**config.mk**
```make
export PLATFORM = asap7
export DESIGN_NAME = sseg_scan_ctrl
export DESIGN_NICKNAME = d
export VERILOG_FILES = /design/src/rtl/sseg_scan_ctrl.sv
export SDC_FILE = /design/constraint.sdc
export NUM_CORES = 1
export LEC_CHECK = 0
export BUFFER_PORTS_ARGS = -buffer_cell BUFx4_ASAP7_75t_R
export CAP_MARGIN = 20
export CORE_MARGIN = 1
export CORE_UTILIZATION = 51
export CORNER = TC
export DETAILED_ROUTE_END_ITERATION = 8
export GPL_TIMING_DRIVEN = 1
export PLACE_DENSITY_LB_ADDON = 0.12
export RECOVER_POWER = 25
export SYNTH_ARGS = -nofsm -noshare
export SYNTH_HDL_FRONTEND = slang
export SYNTH_SLANG_ARGS = --single-unit
```
**constraint.sdc**
```tcl
# times in ps, capacitances in fF
create_clock -name clk -period 421 [get_ports clk]
set_clock_uncertainty 10 [all_clocks]
set_input_delay 63.15 -clock clk [delete_from_list [all_inputs] [get_ports clk]]
set_output_delay 63.15 -clock clk [all_outputs]
set_load 5 [all_outputs]
```
**src/rtl/sseg_scan_ctrl.sv**
```systemverilog
// Scan controller for an 8-digit multiplexed seven-segment display: drives the
// segment-mux select, the active-low anodes with a dead-time gap, and slot/frame ticks.
module sseg_scan_ctrl #(
    parameter int DIV  = 100000,
    parameter int DEAD = 1000
) (
    input  logic       clk,
    input  logic       reset,
    input  logic       en,
    input  logic [7:0] blank,
    output logic [2:0] sel,
    output logic [7:0] an,
    output logic       slot_tick,
    output logic       frame_tick
);

    localparam int CW = $clog2(DIV);
    localparam logic [CW-1:0] LAST = CW'(DIV - 1);

    typedef enum logic {IDLE, SCAN} state_t;

    state_t        state;
    logic [CW-1:0] cnt;
    logic          in_dead;
    logic          active;
    logic          slot_end;

    // With no dead time the comparison would be constant, so it is elided.
    generate
        if (DEAD == 0) begin : g_no_dead
            assign in_dead = 1'b0;
        end else begin : g_dead
            assign in_dead = (cnt < CW'(DEAD));
        end
    endgenerate

    assign active   = (state == SCAN) && en;
    assign slot_end = active && (cnt == LAST);

    always_ff @(posedge clk or posedge reset) begin
        if (reset) begin
            state      <= IDLE;
            cnt        <= '0;
            sel        <= '0;
            an         <= 8'hFF;
            slot_tick  <= 1'b0;
            frame_tick <= 1'b0;
        end else begin
            slot_tick  <= slot_end;
            frame_tick <= slot_end && (sel == 3'd7);
            an         <= (active && !in_dead && !blank[sel]) ? ~(8'b1 << sel) : 8'hFF;
            case (state)
                IDLE: begin
                    if (en) begin
                        state <= SCAN;
                    end
                end
                SCAN: begin
                    // Dropping en restarts the current digit's slot rather than skipping it.
                    if (!en) begin
                        state <= IDLE;
                        cnt   <= '0;
                    end else if (slot_end) begin
                        cnt <= '0;
                        sel <= sel + 3'd1;
                    end else begin
                        cnt <= cnt + CW'(1);
                    end
                end
                default: state <= IDLE;
            endcase
        end
    end

    a_an_onehot_low: assert property (@(posedge clk) disable iff (reset) $onehot0(~an));

endmodule
```
# Word-level counts from Yosys, hierarchy flattened
# Cells that the tools add are included.
classes:
  n_reduce_logical: 8
  n_bitwise: 1
  n_addsub: 2
  n_eq_ne: 2
  magnitude_cmp: 2
  n_shift: 1
  muxes: 6
ops:
  columns: ["operator", "count"]
  rows:
  - ["2-to-1 mux 17 bit", 2]
  - ["adder 17 x 1 -> 17 bit (second input constant)", 1]
  - ["equality test 17 bit (second input constant)", 1]
  - ["< comparator 17 x 10 -> 1 bit (second input constant)", 1]
  - ["2-to-1 mux 8 bit", 1]
  - ["NOT 8 bit", 1]
  - ["<< shifter 1 x 3 -> 8 bit (first input constant)", 1]
  - ["logical AND 1 bit", 5]
  - ["< comparator 3 x 4 -> 1 bit (second input constant)", 1]
  - ["adder 3 x 1 -> 3 bit (second input constant)", 1]
  - ["binary-select mux 1 bit (select 3 bit)", 1]
  - ["equality test 3 bit (second input constant)", 1]
  - ["AND reduction 3 bit", 1]
  - ["logical NOT 1 bit", 2]
  - ["2-to-1 mux 1 bit", 2]
totals:
  out_inout_bits: 13
  register_bits: 31
  input_bits: 11

# Longest topological paths before layout
# Gate-level depths: netlist of run 1.
depth:
  depth_word: 5
  depth_mapped: 6
  ltp_nobuf: 5

# Least setup slack after synthesis of run 1
# Ideal clock, no wire load.
synth_timing:
  path_type: "register -> register"
  from: "register cnt[1]"
  to: "register sel[2]"
  arrival_ps: 274.2
  period_less_slack_ps: 311.7
  slack_ps: 109.3
  n_path_buf: 0
  stages_incl_launch_ff: 6
  required_ps: 383.4
  path_cell_list: "DFFASRHQNx1 > OR4x2 > OR2x2 > OR5x1 > OR3x1 > XNOR2x1"
synth_via:
  elab_chain_cells: 3
synth_rtl:
  columns: ["element", "line_no", "source"]
  rows:
  - ["start: declaration", "23", "logic [CW-1:0] cnt;"]
  - ["start signal: assignment", "67", "cnt <= cnt + CW'(1);"]
  - ["equality test 17 bit", "38", "assign slot_end = active && (cnt == LAST);"]
  - ["logical AND 1 bit", "38", null]
  - ["AND reduction 3 bit (no source line)", null, null]
  - ["end signal: assignment", "65", "sel <= sel + 3'd1;"]
  - ["end: declaration", "11", "output logic [2:0] sel,"]
# Every way passes these cells.
# A chain may end at the register's enable or synchronous reset.

# Final worst setup path of run 1
layout_timing:
  from: "register cnt[0]"
  to: "register sel[2]"
# Same word-level chain as after synthesis.

==> flow_metrics.tcl, run 1 <==
set metrics [dict create \
    intPower_uw 112 \
    synth_top_cell_by_area "DFFASRHQNx1" \
    drtPass1Iterations 3 \
    vias 1634 \
    dr.first_iter.drc_count 19 \
    grt_pass1_vias 1507 \
    r2r_slack_ps 89 \
    rsz0062_at_grt "false" \
    grt_max_degree 20 \
    cp-endpoint "sel[2]" \
    vias_per_cell 6.05 \
    slew_viol_final 0 \
    floorplan.initialDensity_pct 54.2 \
    worstSetupPathType "reg2reg" \
    synth_seq_cells 31 \
    required_ps 444 \
    cts-resized-gates 0 \
    synth_compound_area_share_pct 12.7 \
    total_leakage_power_uw 0.0214 \
    fin_cells 270 \
    fin_total_pwr_uw 166 \
    synth_comb_area_leader "simple AND/OR/NAND/NOR gates" \
    fin_crit_sh_pct 78.8 \
    netlist_instances 166 \
    h-tree-depth 2 \
    post-cts-setup-buffer-count 0 \
    die_w_microns 8.82 \
    numPortBuffers 23 \
    yosysUniqueCellTypes 25 \
    synthAdderAreaFrac_pct 0 \
    clkTransAtPathRegs_ps 28 \
    finalSetupViolations 0 \
    syn2layout_area_growth_pct 22.9 \
    ant_nets 0 \
    avgSynthCellArea_sq_um 0.143 \
    dp_hpwl_microns 315 \
    tightestPinTransition_ps 184 \
    drc 0 \
    powerDensity_mw_per_mm2 5690 \
    syn_area_sq_um 23.7 \
    nets 232 \
    yosys-top-cells-area "DFFASRHQNx1, INVx1, OR3x1" \
    fmax_mhz 3020 \
    place_inst 262 \
    seqCellArea_sq_um 11.8 \
    clk_latency_ps 52 \
    fillers 251 \
    placed_area_sq_um 28.4 \
    synth-simple-area-share_pct 25.4 \
    end_kind "flop" \
    min_path_type "in2reg" \
    routed_wl_microns 401 \
    relSlewSlack_pct 42.6 \
    io-pin-count 24 \
    timing.final.hold_violations 0 \
    coreArea_sq_um 43.7 \
    postLayoutCellArea_sq_um 29.2 \
    startpoint "cnt[0]" \
    reg2reg_depth 5 \
    clock_path_buffers 2 \
    drive_above_1_share_pct 28.8 \
    place_congestion 0.520 \
    ir_drop_v 0.00154 \
    synth_top_area_share_pct 49.5 \
    tns_ps 0 \
    grt_overflow_total 0 \
    clock_sinks 31 \
    path_max_fanout 8 \
    multiInputGateArea_sq_um 10.2 \
    seq_power_share_pct 46.7 \
    r2r_end "sel[2]" \
    grt_usage_pct 6.89 \
    cts_tree "done" \
    post_drt_wl_per_cell_microns 1.49 \
    switching_power_uw 54.1 \
    postCtsHoldBufs 0 \
    root_buffer "BUFx2" \
    cap_viol_max_count 0 \
    die_h_microns 8.82 \
    cp-start-kind "flop" \
    seq_area_frac_synth_pct 49.5 \
    dr_wl_m4_microns 34 \
    period_needed_ps 332 \
    r2r-start "cnt[0]" \
    die_area_sq_um 77.8 \
    wl_m2_microns 144 \
    grt_pass1_wl_microns 672 \
    p_sw_share_pct 32.6 \
    status "finished clean" \
    cts_inserted_buffers 5 \
    wl_m3_microns 207 \
    n_antenna_cell 0 \
    num_rows 24 \
    worstPathArrival_ps 355 \
    synth_xor_area_share_pct 4.79 \
    pwr-share-clk_pct 36.6 \
    synth_warnings 1 \
    p_comb_share_pct 16.7 \
]
-- worst min path at each step --
stage / slack [ps] / from / cells past startpoint / end
2_1_floorplan: 43 / en / 0 / state
3_3_place_gp: 53 / cnt[2] / 1 / cnt[2]
3_5_place_dp: 55 / cnt[2] / 1 / cnt[2]
4_1_cts: 15 / en / 1 / state
5_1_grt: 11 / en / 1 / state
6_report: 15 / en / 1 / state
-- power groups by stage --
| stage | clock [uW] | sequential (uW) | combinational (uW) |
|---|---|---|---|
| 2_1_floorplan | 0 | 74.8 | 28.0 |
| 3_3_place_gp | 0 | 79.1 | 27.2 |
| 3_5_place_dp | 0 | 79.5 | 27.6 |
| 4_1_cts | 61.2 | 77.4 | 27.7 |
| 5_1_grt | 63.7 | 78.0 | 29.1 |
| 6_report | 60.7 | 77.4 | 27.7 |
-- flip-flops by register name, summed over array words and instances (netlist names) --
register and cells:
sel 3, frame_tick 1, cnt 17, state 1
an 8, slot_tick 1
-- cells by family after synthesis --
kind of cell | count (synthesis)
buffers and inverters | 34
AOI/OAI and AO/OA | 28
xor gates and xnor gates | 7
DFF | 31
and+or+nand+nor | 65
other | 1
-- synthesized netlist by cell type, drive strengths merged --
| master | instances |
|---|---|
| OAI22 | 1 |
| AOI21 | 1 |
| DFFASRHQN | 31 |
| AND3 | 9 |
| XOR2 | 2 |
| BUF | 7 |
| AO21 | 7 |
| OR3 | 13 |
| OA211 | 4 |
| OA21 | 6 |
| OR5 | 3 |
| TIEHI | 1 |
| NAND2 | 11 |
| OR2 | 10 |
| AND4 | 3 |
| OAI21 | 9 |
| XNOR2 | 5 |
| OR4 | 8 |
| NAND3 | 1 |
| AND2 | 4 |
| NOR2 | 3 |
| INV | 27 |
-- cell type report --
class	count	share of cell area, %
Multi-Input combinational cell	100	34.9
Inverter	27	4.05
Clock buffer	7	2.55
Tap cell	48	4.80
Tie cell	31	4.65
Timing Repair Buffer	25	8.55
Clock inverter	1	0.250
Sequential cell	31	40.3
-- through the flow --
stage | hold slack [ps] | utilization [%] | worst slack, ps
after floorplan | 42.8 | - | 109
after global placement | 53.4 | 64.9 | 93.5
after detailed placement | 54.7 | 64.9 | 88.6
after CTS | 15.2 | 66.7 | 90.8
after global routing | 10.5 | 66.7 | 82.7
final | 14.9 | 66.7 | 89.4
-- worst max-delay path: stages, from the launching register on --
cell         delay, ps
DFFASRHQNx1         89
OR4x2               64
OR2x2               33
OR5x1               63
OR3x1               40
XNOR2x1             14
-- layer usage --
metal	vias to the layer above	part of all wire [%]	global-route usage, %
M1	627	-	-
M2	902	36	15.0
M4	19	8.5	2.61
M3	86	52	13.6
M6	0	0	0
M5	0	3.7	2.56
M7	-	0	0
-- cell usage in the layout, fill, tap and decap left out, types with 2 or more instances in the layout --
cell type / n
AND3x1: 9
BUFx3: 2
INVx1: 27
AND4x1: 3
OA21x2: 6
OR4x1: 7
AND2x2: 4
NAND2x1: 11
XNOR2x2: 4
OR5x1: 3
NOR2x1: 3
OAI21x1: 9
AO21x1: 7
XOR2x2: 2
TIEHIx1: 31
OR3x1: 13
BUFx2: 6
OR2x2: 10
BUFx4: 22
OA211x2: 4
DFFASRHQNx1: 31
Power figures use the tool's default switching activity.
==> inputs of run 2 (changes only) <==
==> constraint.sdc (replaced) <==
# times in ps, capacitances in fF
create_clock -name clk -period 340 [get_ports clk]
set_clock_uncertainty 10 [all_clocks]
set_input_delay 51 -clock clk [delete_from_list [all_inputs] [get_ports clk]]
set_output_delay 51 -clock clk [all_outputs]
set_load 5 [all_outputs]
==> run 2 against run 1 <==
Net effect:
- routed wire length shrank 7.2%
- worst hold slack got worse by 13 ps
- non-clock buffer count grew 4
- power rose by 24%
- clock power rose by 17%
- setup slack worse by 63 ps
- design area increased by 1.1%
- count of clock-buffer cells in the layout rose by 1
- sequential cell count unchanged
- die area is the same
- largest power group unchanged
==> flow_metrics.tcl, run 2 (synthesis gave the netlist of run 1 again) <==
set metrics [dict create \
    relSlewSlack_pct 47.1 \
    place_inst 266 \
    fin_cells 274 \
    place_congestion 0.492 \
    vias 1603 \
    die_h_microns 8.82 \
    tns_ps 0 \
    cp-start-kind "flop" \
    ant_nets 0 \
    clock_path_buffers 2 \
    n_antenna_cell 0 \
    grt_usage_pct 6.59 \
    worstPathArrival_ps 335 \
    fmax_mhz 3190 \
    total_leakage_power_uw 0.0218 \
    syn2layout_area_growth_pct 24.3 \
    finalSetupViolations 0 \
    worstHoldEndpoint "state" \
    grt_pass1_wl_microns 648 \
    coreArea_sq_um 43.7 \
    status "finished clean" \
    drc 0 \
    dr_wl_m4_microns 40 \
    slowest_stage "DFFASRHQNx1" \
    worstHoldStart "en" \
    slew_viol_final 0 \
    nets 236 \
    period_needed_ps 314 \
    wl_m2_microns 133 \
    h-tree-depth 2 \
    reg2reg_depth 5 \
    numPortBuffers 23 \
    drive_above_1_share_pct 30.1 \
    path_cells "OR4x2 > OR2x2 > OR5x1 > OR3x1 > XNOR2x1" \
    min_path_type "in2reg" \
    grt_overflow_total 0 \
    clk_latency_ps 49 \
    hold_depth 1 \
    cts-resized-gates 0 \
    required_ps 361 \
    r2r_end "sel[2]" \
    post_drt_wl_per_cell_microns 1.36 \
    fillers 244 \
    post-cts-setup-buffer-count 0 \
    top_regs "cnt: 17 flops, an: 8 flops, sel: 3 flops" \
    io-pin-count 24 \
    tightestPinTransition_ps 169 \
    root_buffer "BUFx2" \
    largest_reg_flops 17 \
    path_max_fanout 6 \
    worstSetupPathType "reg2reg" \
    postCtsHoldBufs 0 \
    clkTransAtPathRegs_ps 27 \
    clock_sinks 31 \
    powerDensity_mw_per_mm2 6980 \
    r2r_slack_ps 26 \
    top_register "cnt" \
    end_kind "flop" \
    fin_util_pct 67.4 \
    vias_per_cell 5.85 \
    dp_hpwl_microns 292 \
    routed_wl_microns 372 \
    floorplan.initialDensity_pct 54.2 \
    fin_crit_sh_pct 92.3 \
    layout_common_cells "DFFASRHQNx1, TIEHIx1, INVx1" \
    cap_viol_max_count 0 \
    grt_pass1_vias 1521 \
    r2r-start "cnt[2]" \
    die_w_microns 8.82 \
    num_rows 24 \
    ir_drop_v 0.00178 \
    drtPass1Iterations 2 \
    rsz0062_at_grt "false" \
    max_stage_delay_ps 75 \
    cts_tree "done" \
    dr.first_iter.drc_count 30 \
    timing.final.hold_violations 0 \
    grt_max_degree 19 \
    die_area_sq_um 77.8 \
    wl_m3_microns 180 \
    cts_inserted_buffers 5 \
]
-- run 2: changes by cell type in the layout (fill, tap and decap cells not counted), sizes merged --
| cell | previous run | this run |
|---|---|---|
| BUF | 32 | 37 |
| INV | 28 | 27 |
-- run 2: area by class of cell --
| class | count | area [sq um] | share of cell area, % |
|---|---|---|---|
| multi-input cells | 100 | 10.2 | 34.5 |
| clock buffers | 8 | 0.787 | 2.67 |
| flip-flops and latches | 31 | 11.8 | 39.9 |
| tie cells | 31 | 1.36 | 4.60 |
| repair buffers | 29 | 2.84 | 9.64 |
| well taps | 48 | 1.40 | 4.75 |
| inverters | 27 | 1.18 | 4.01 |
-- run 2: critical path: cells and delay by family, from the launching register on --
kind	cells	cell delay (ps)
flops	1	75
xor+xnor	1	14
simple gates	4	195
-- run 2: worst max-delay path by stage --
stage          startpoint  endpoint  slack, ps  depth (start not counted)
2_1_floorplan      cnt[1]    sel[2]         28                          5
3_3_place_gp       cnt[2]    sel[2]         31                          5
3_5_place_dp       cnt[2]    sel[2]         26                          5
4_1_cts            cnt[2]    sel[2]         27                          5
5_1_grt            cnt[2]    sel[2]         20                          5
6_report           cnt[2]    sel[2]         26                          5
-- run 2: through the flow --
| stage | hold slack (ps) | total power (uW) | instance area (sq um) | worst slack (ps) |
|---|---|---|---|---|
| after detailed placement | 54.6 | 138 | 28.7 | 26.4 |
| final | 2.30 | 206 | 29.5 | 26.1 |
| after global routing | -1.25 | 214 | 29.5 | 20.3 |
| after global placement | 53.1 | 137 | 28.7 | 31.1 |
| after floorplan | 30.6 | 127 | 25.0 | 28.3 |
| after CTS | 2.65 | 207 | 29.5 | 27.1 |
-- run 2: power by group --
group	internal (uW)	total [uW]	leakage, uW	switching (uW)
sequential	83.8	89.8	0.00514	6.01
clock	37.3	70.8	0.000887	33.5
combinational	20.8	45.3	0.0158	24.5
total	142	206	0.0218	64.0
-- run 2: layer usage --
layer  up-vias  part of all wire (%)  GRT usage [%]
M2         857                    36           14.7
M7           -                     0              0
M1         635                     -              -
M6           0                     0              0
M4          22                    11           2.18
M3          89                    48           12.5
M5           0                   4.8           3.17
==> inputs of run 3 (changes only) <==
--- a/config.mk
+++ b/config.mk
@@ -10,10 +10,12 @@
 export CORE_MARGIN = 1
 export CORE_UTILIZATION = 51
 export CORNER = TC
+export CTS_BUF_LIST = BUFx4_ASAP7_75t_R BUFx8_ASAP7_75t_R
 export DETAILED_ROUTE_END_ITERATION = 8
 export GPL_TIMING_DRIVEN = 1
-export PLACE_DENSITY_LB_ADDON = 0.12
+export PLACE_DENSITY_LB_ADDON = 0.15
 export RECOVER_POWER = 25
 export SYNTH_ARGS = -nofsm -noshare
 export SYNTH_HDL_FRONTEND = slang
 export SYNTH_SLANG_ARGS = --single-unit
+export TNS_END_PERCENT = 10
==> run 3 against run 2 <==
Net effect:
- sequential share of layout area is essentially flat
- largest power group unchanged
- critical path depth stayed put
- setup slack got worse by 2.9 ps
==> flow_metrics.tcl, run 3 (synthesis gave the netlist of run 1 again) <==
set metrics [dict create \
    post-cts-setup-buffer-count 0 \
    routed_wl_microns 397 \
    syn2layout_area_growth_pct 24.3 \
    tns_ps 0 \
    clock_path_buffers 2 \
    die_area_sq_um 77.8 \
    powerDensity_mw_per_mm2 7130 \
    clk_latency_ps 54 \
    r2r_slack_ps 23 \
    use_m4_pct 2.45 \
    drtPass1Iterations 3 \
    worstPathArrival_ps 342 \
    end_kind "flop" \
    grt_overflow_total 0 \
    worstHoldEndpoint "state" \
    grt_usage_pct 6.90 \
    timing.final.hold_violations 0 \
    clock_sinks 31 \
    ant_nets 0 \
    postCtsHoldBufs 0 \
    finalSetupViolations 0 \
    cts_inserted_buffers 5 \
    period_needed_ps 317 \
    hold_depth 1 \
    path_cells "OR4x2 > OR2x2 > OR5x1 > OR3x1 > XNOR2x1" \
    vias 1647 \
    top_register "cnt" \
    required_ps 365 \
    path_max_fanout 6 \
    die_h_microns 8.82 \
    grt_pass1_vias 1486 \
    grt_max_degree 18 \
    layout_common_cells "DFFASRHQNx1, TIEHIx1, INVx1, BUFx4, OR3x1" \
    placed_area_sq_um 28.7 \
    slew_viol_final 0 \
    cap_viol_max_count 0 \
    tightestPinTransition_ps 146 \
    status "finished clean" \
    cts-resized-gates 0 \
    postLayoutCellArea_sq_um 29.5 \
    total_leakage_power_uw 0.0218 \
    holdWs_ps 0.658 \
    grt_pass1_wl_microns 672 \
    clkTransAtPathRegs_ps 20 \
    dp_hpwl_microns 312 \
    r2r-start "cnt[2]" \
    min_path_type "in2reg" \
    cts_tree "done" \
    dr.first_iter.drc_count 19 \
    n_antenna_cell 0 \
    io-pin-count 24 \
    worstSetupPathType "reg2reg" \
    h-tree-depth 2 \
    max_stage_delay_ps 73 \
    floorplan.initialDensity_pct 54.2 \
    ir_drop_v 0.00171 \
    root_buffer "BUFx4" \
    rsz0062_at_grt "false" \
    drive_above_1_share_pct 30.1 \
    fin_crit_sh_pct 93.2 \
    die_w_microns 8.82 \
    coreArea_sq_um 43.7 \
    drc 0 \
    nets 236 \
    num_rows 24 \
    grt_busiest_layer "M2" \
    largest_reg_flops 17 \
    worstHoldStart "en" \
    reg2reg_depth 5 \
    post_drt_wl_per_cell_microns 1.45 \
    use_m2_pct 14.5 \
    fmax_mhz 3160 \
    place_congestion 0.479 \
    numPortBuffers 23 \
    r2r_end "sel[2]" \
    cp-start-kind "flop" \
    top_regs "cnt: 17 flops, an: 8 flops, sel: 3 flops" \
    m3_usage_pct 13.6 \
    fin_util_pct 67.4 \
    critical_path.top_delay_family "simple AND/OR/NAND/NOR gates" \
    cp.buffers_inverters 0 \
    slowest_stage "DFFASRHQNx1" \
    relSlewSlack_pct 54.2 \
    vias_per_cell 6.01 \
]
-- run 3: cell type report --
type	count	area [sq um]
clock buffers	6	0.685
clock inverters	2	0.131
fillers	263	14.2
inverters	27	1.18
multi-input cells	100	10.2
flip-flops and latches	31	11.8
well taps	48	1.40
tie cells	31	1.36
repair buffers	29	2.83
-- run 3: how the worst max path moves through the flow --
stage,startpoint,slack [ps],cells after the start,endpoint
after detailed placement,cnt[2],25,5,sel[2]
after floorplan,cnt[1],28,5,sel[2]
after global routing,cnt[2],18,5,sel[2]
after global placement,cnt[2],31,5,sel[2]
after CTS,cnt[2],26,5,sel[2]
final,cnt[2],23,5,sel[2]
-- run 3: power breakdown --
| part | internal (uW) | switching [uW] |
|---|---|---|
| registers | 84.1 | 6.01 |
| clock network | 38.2 | 36.2 |
| logic | 20.7 | 25.1 |
-- run 3: per-stage QoR --
stage               power, uW  setup WS [ps]  cells
floorplan                 127           28.3    196
global placement          137           31.3    266
detailed placement        138           25.4    266
CTS                       212           26.1    274
global route              218           17.9    274
finish                    210           23.2    274
-- run 3: layer usage --
metal / vias to the layer above / wire [microns]
M4: 27 / 38
M1: 634 / -
M6: 0 / 0
M2: 891 / 138
M7: - / 0
M3: 95 / 201
M5: 0 / 19
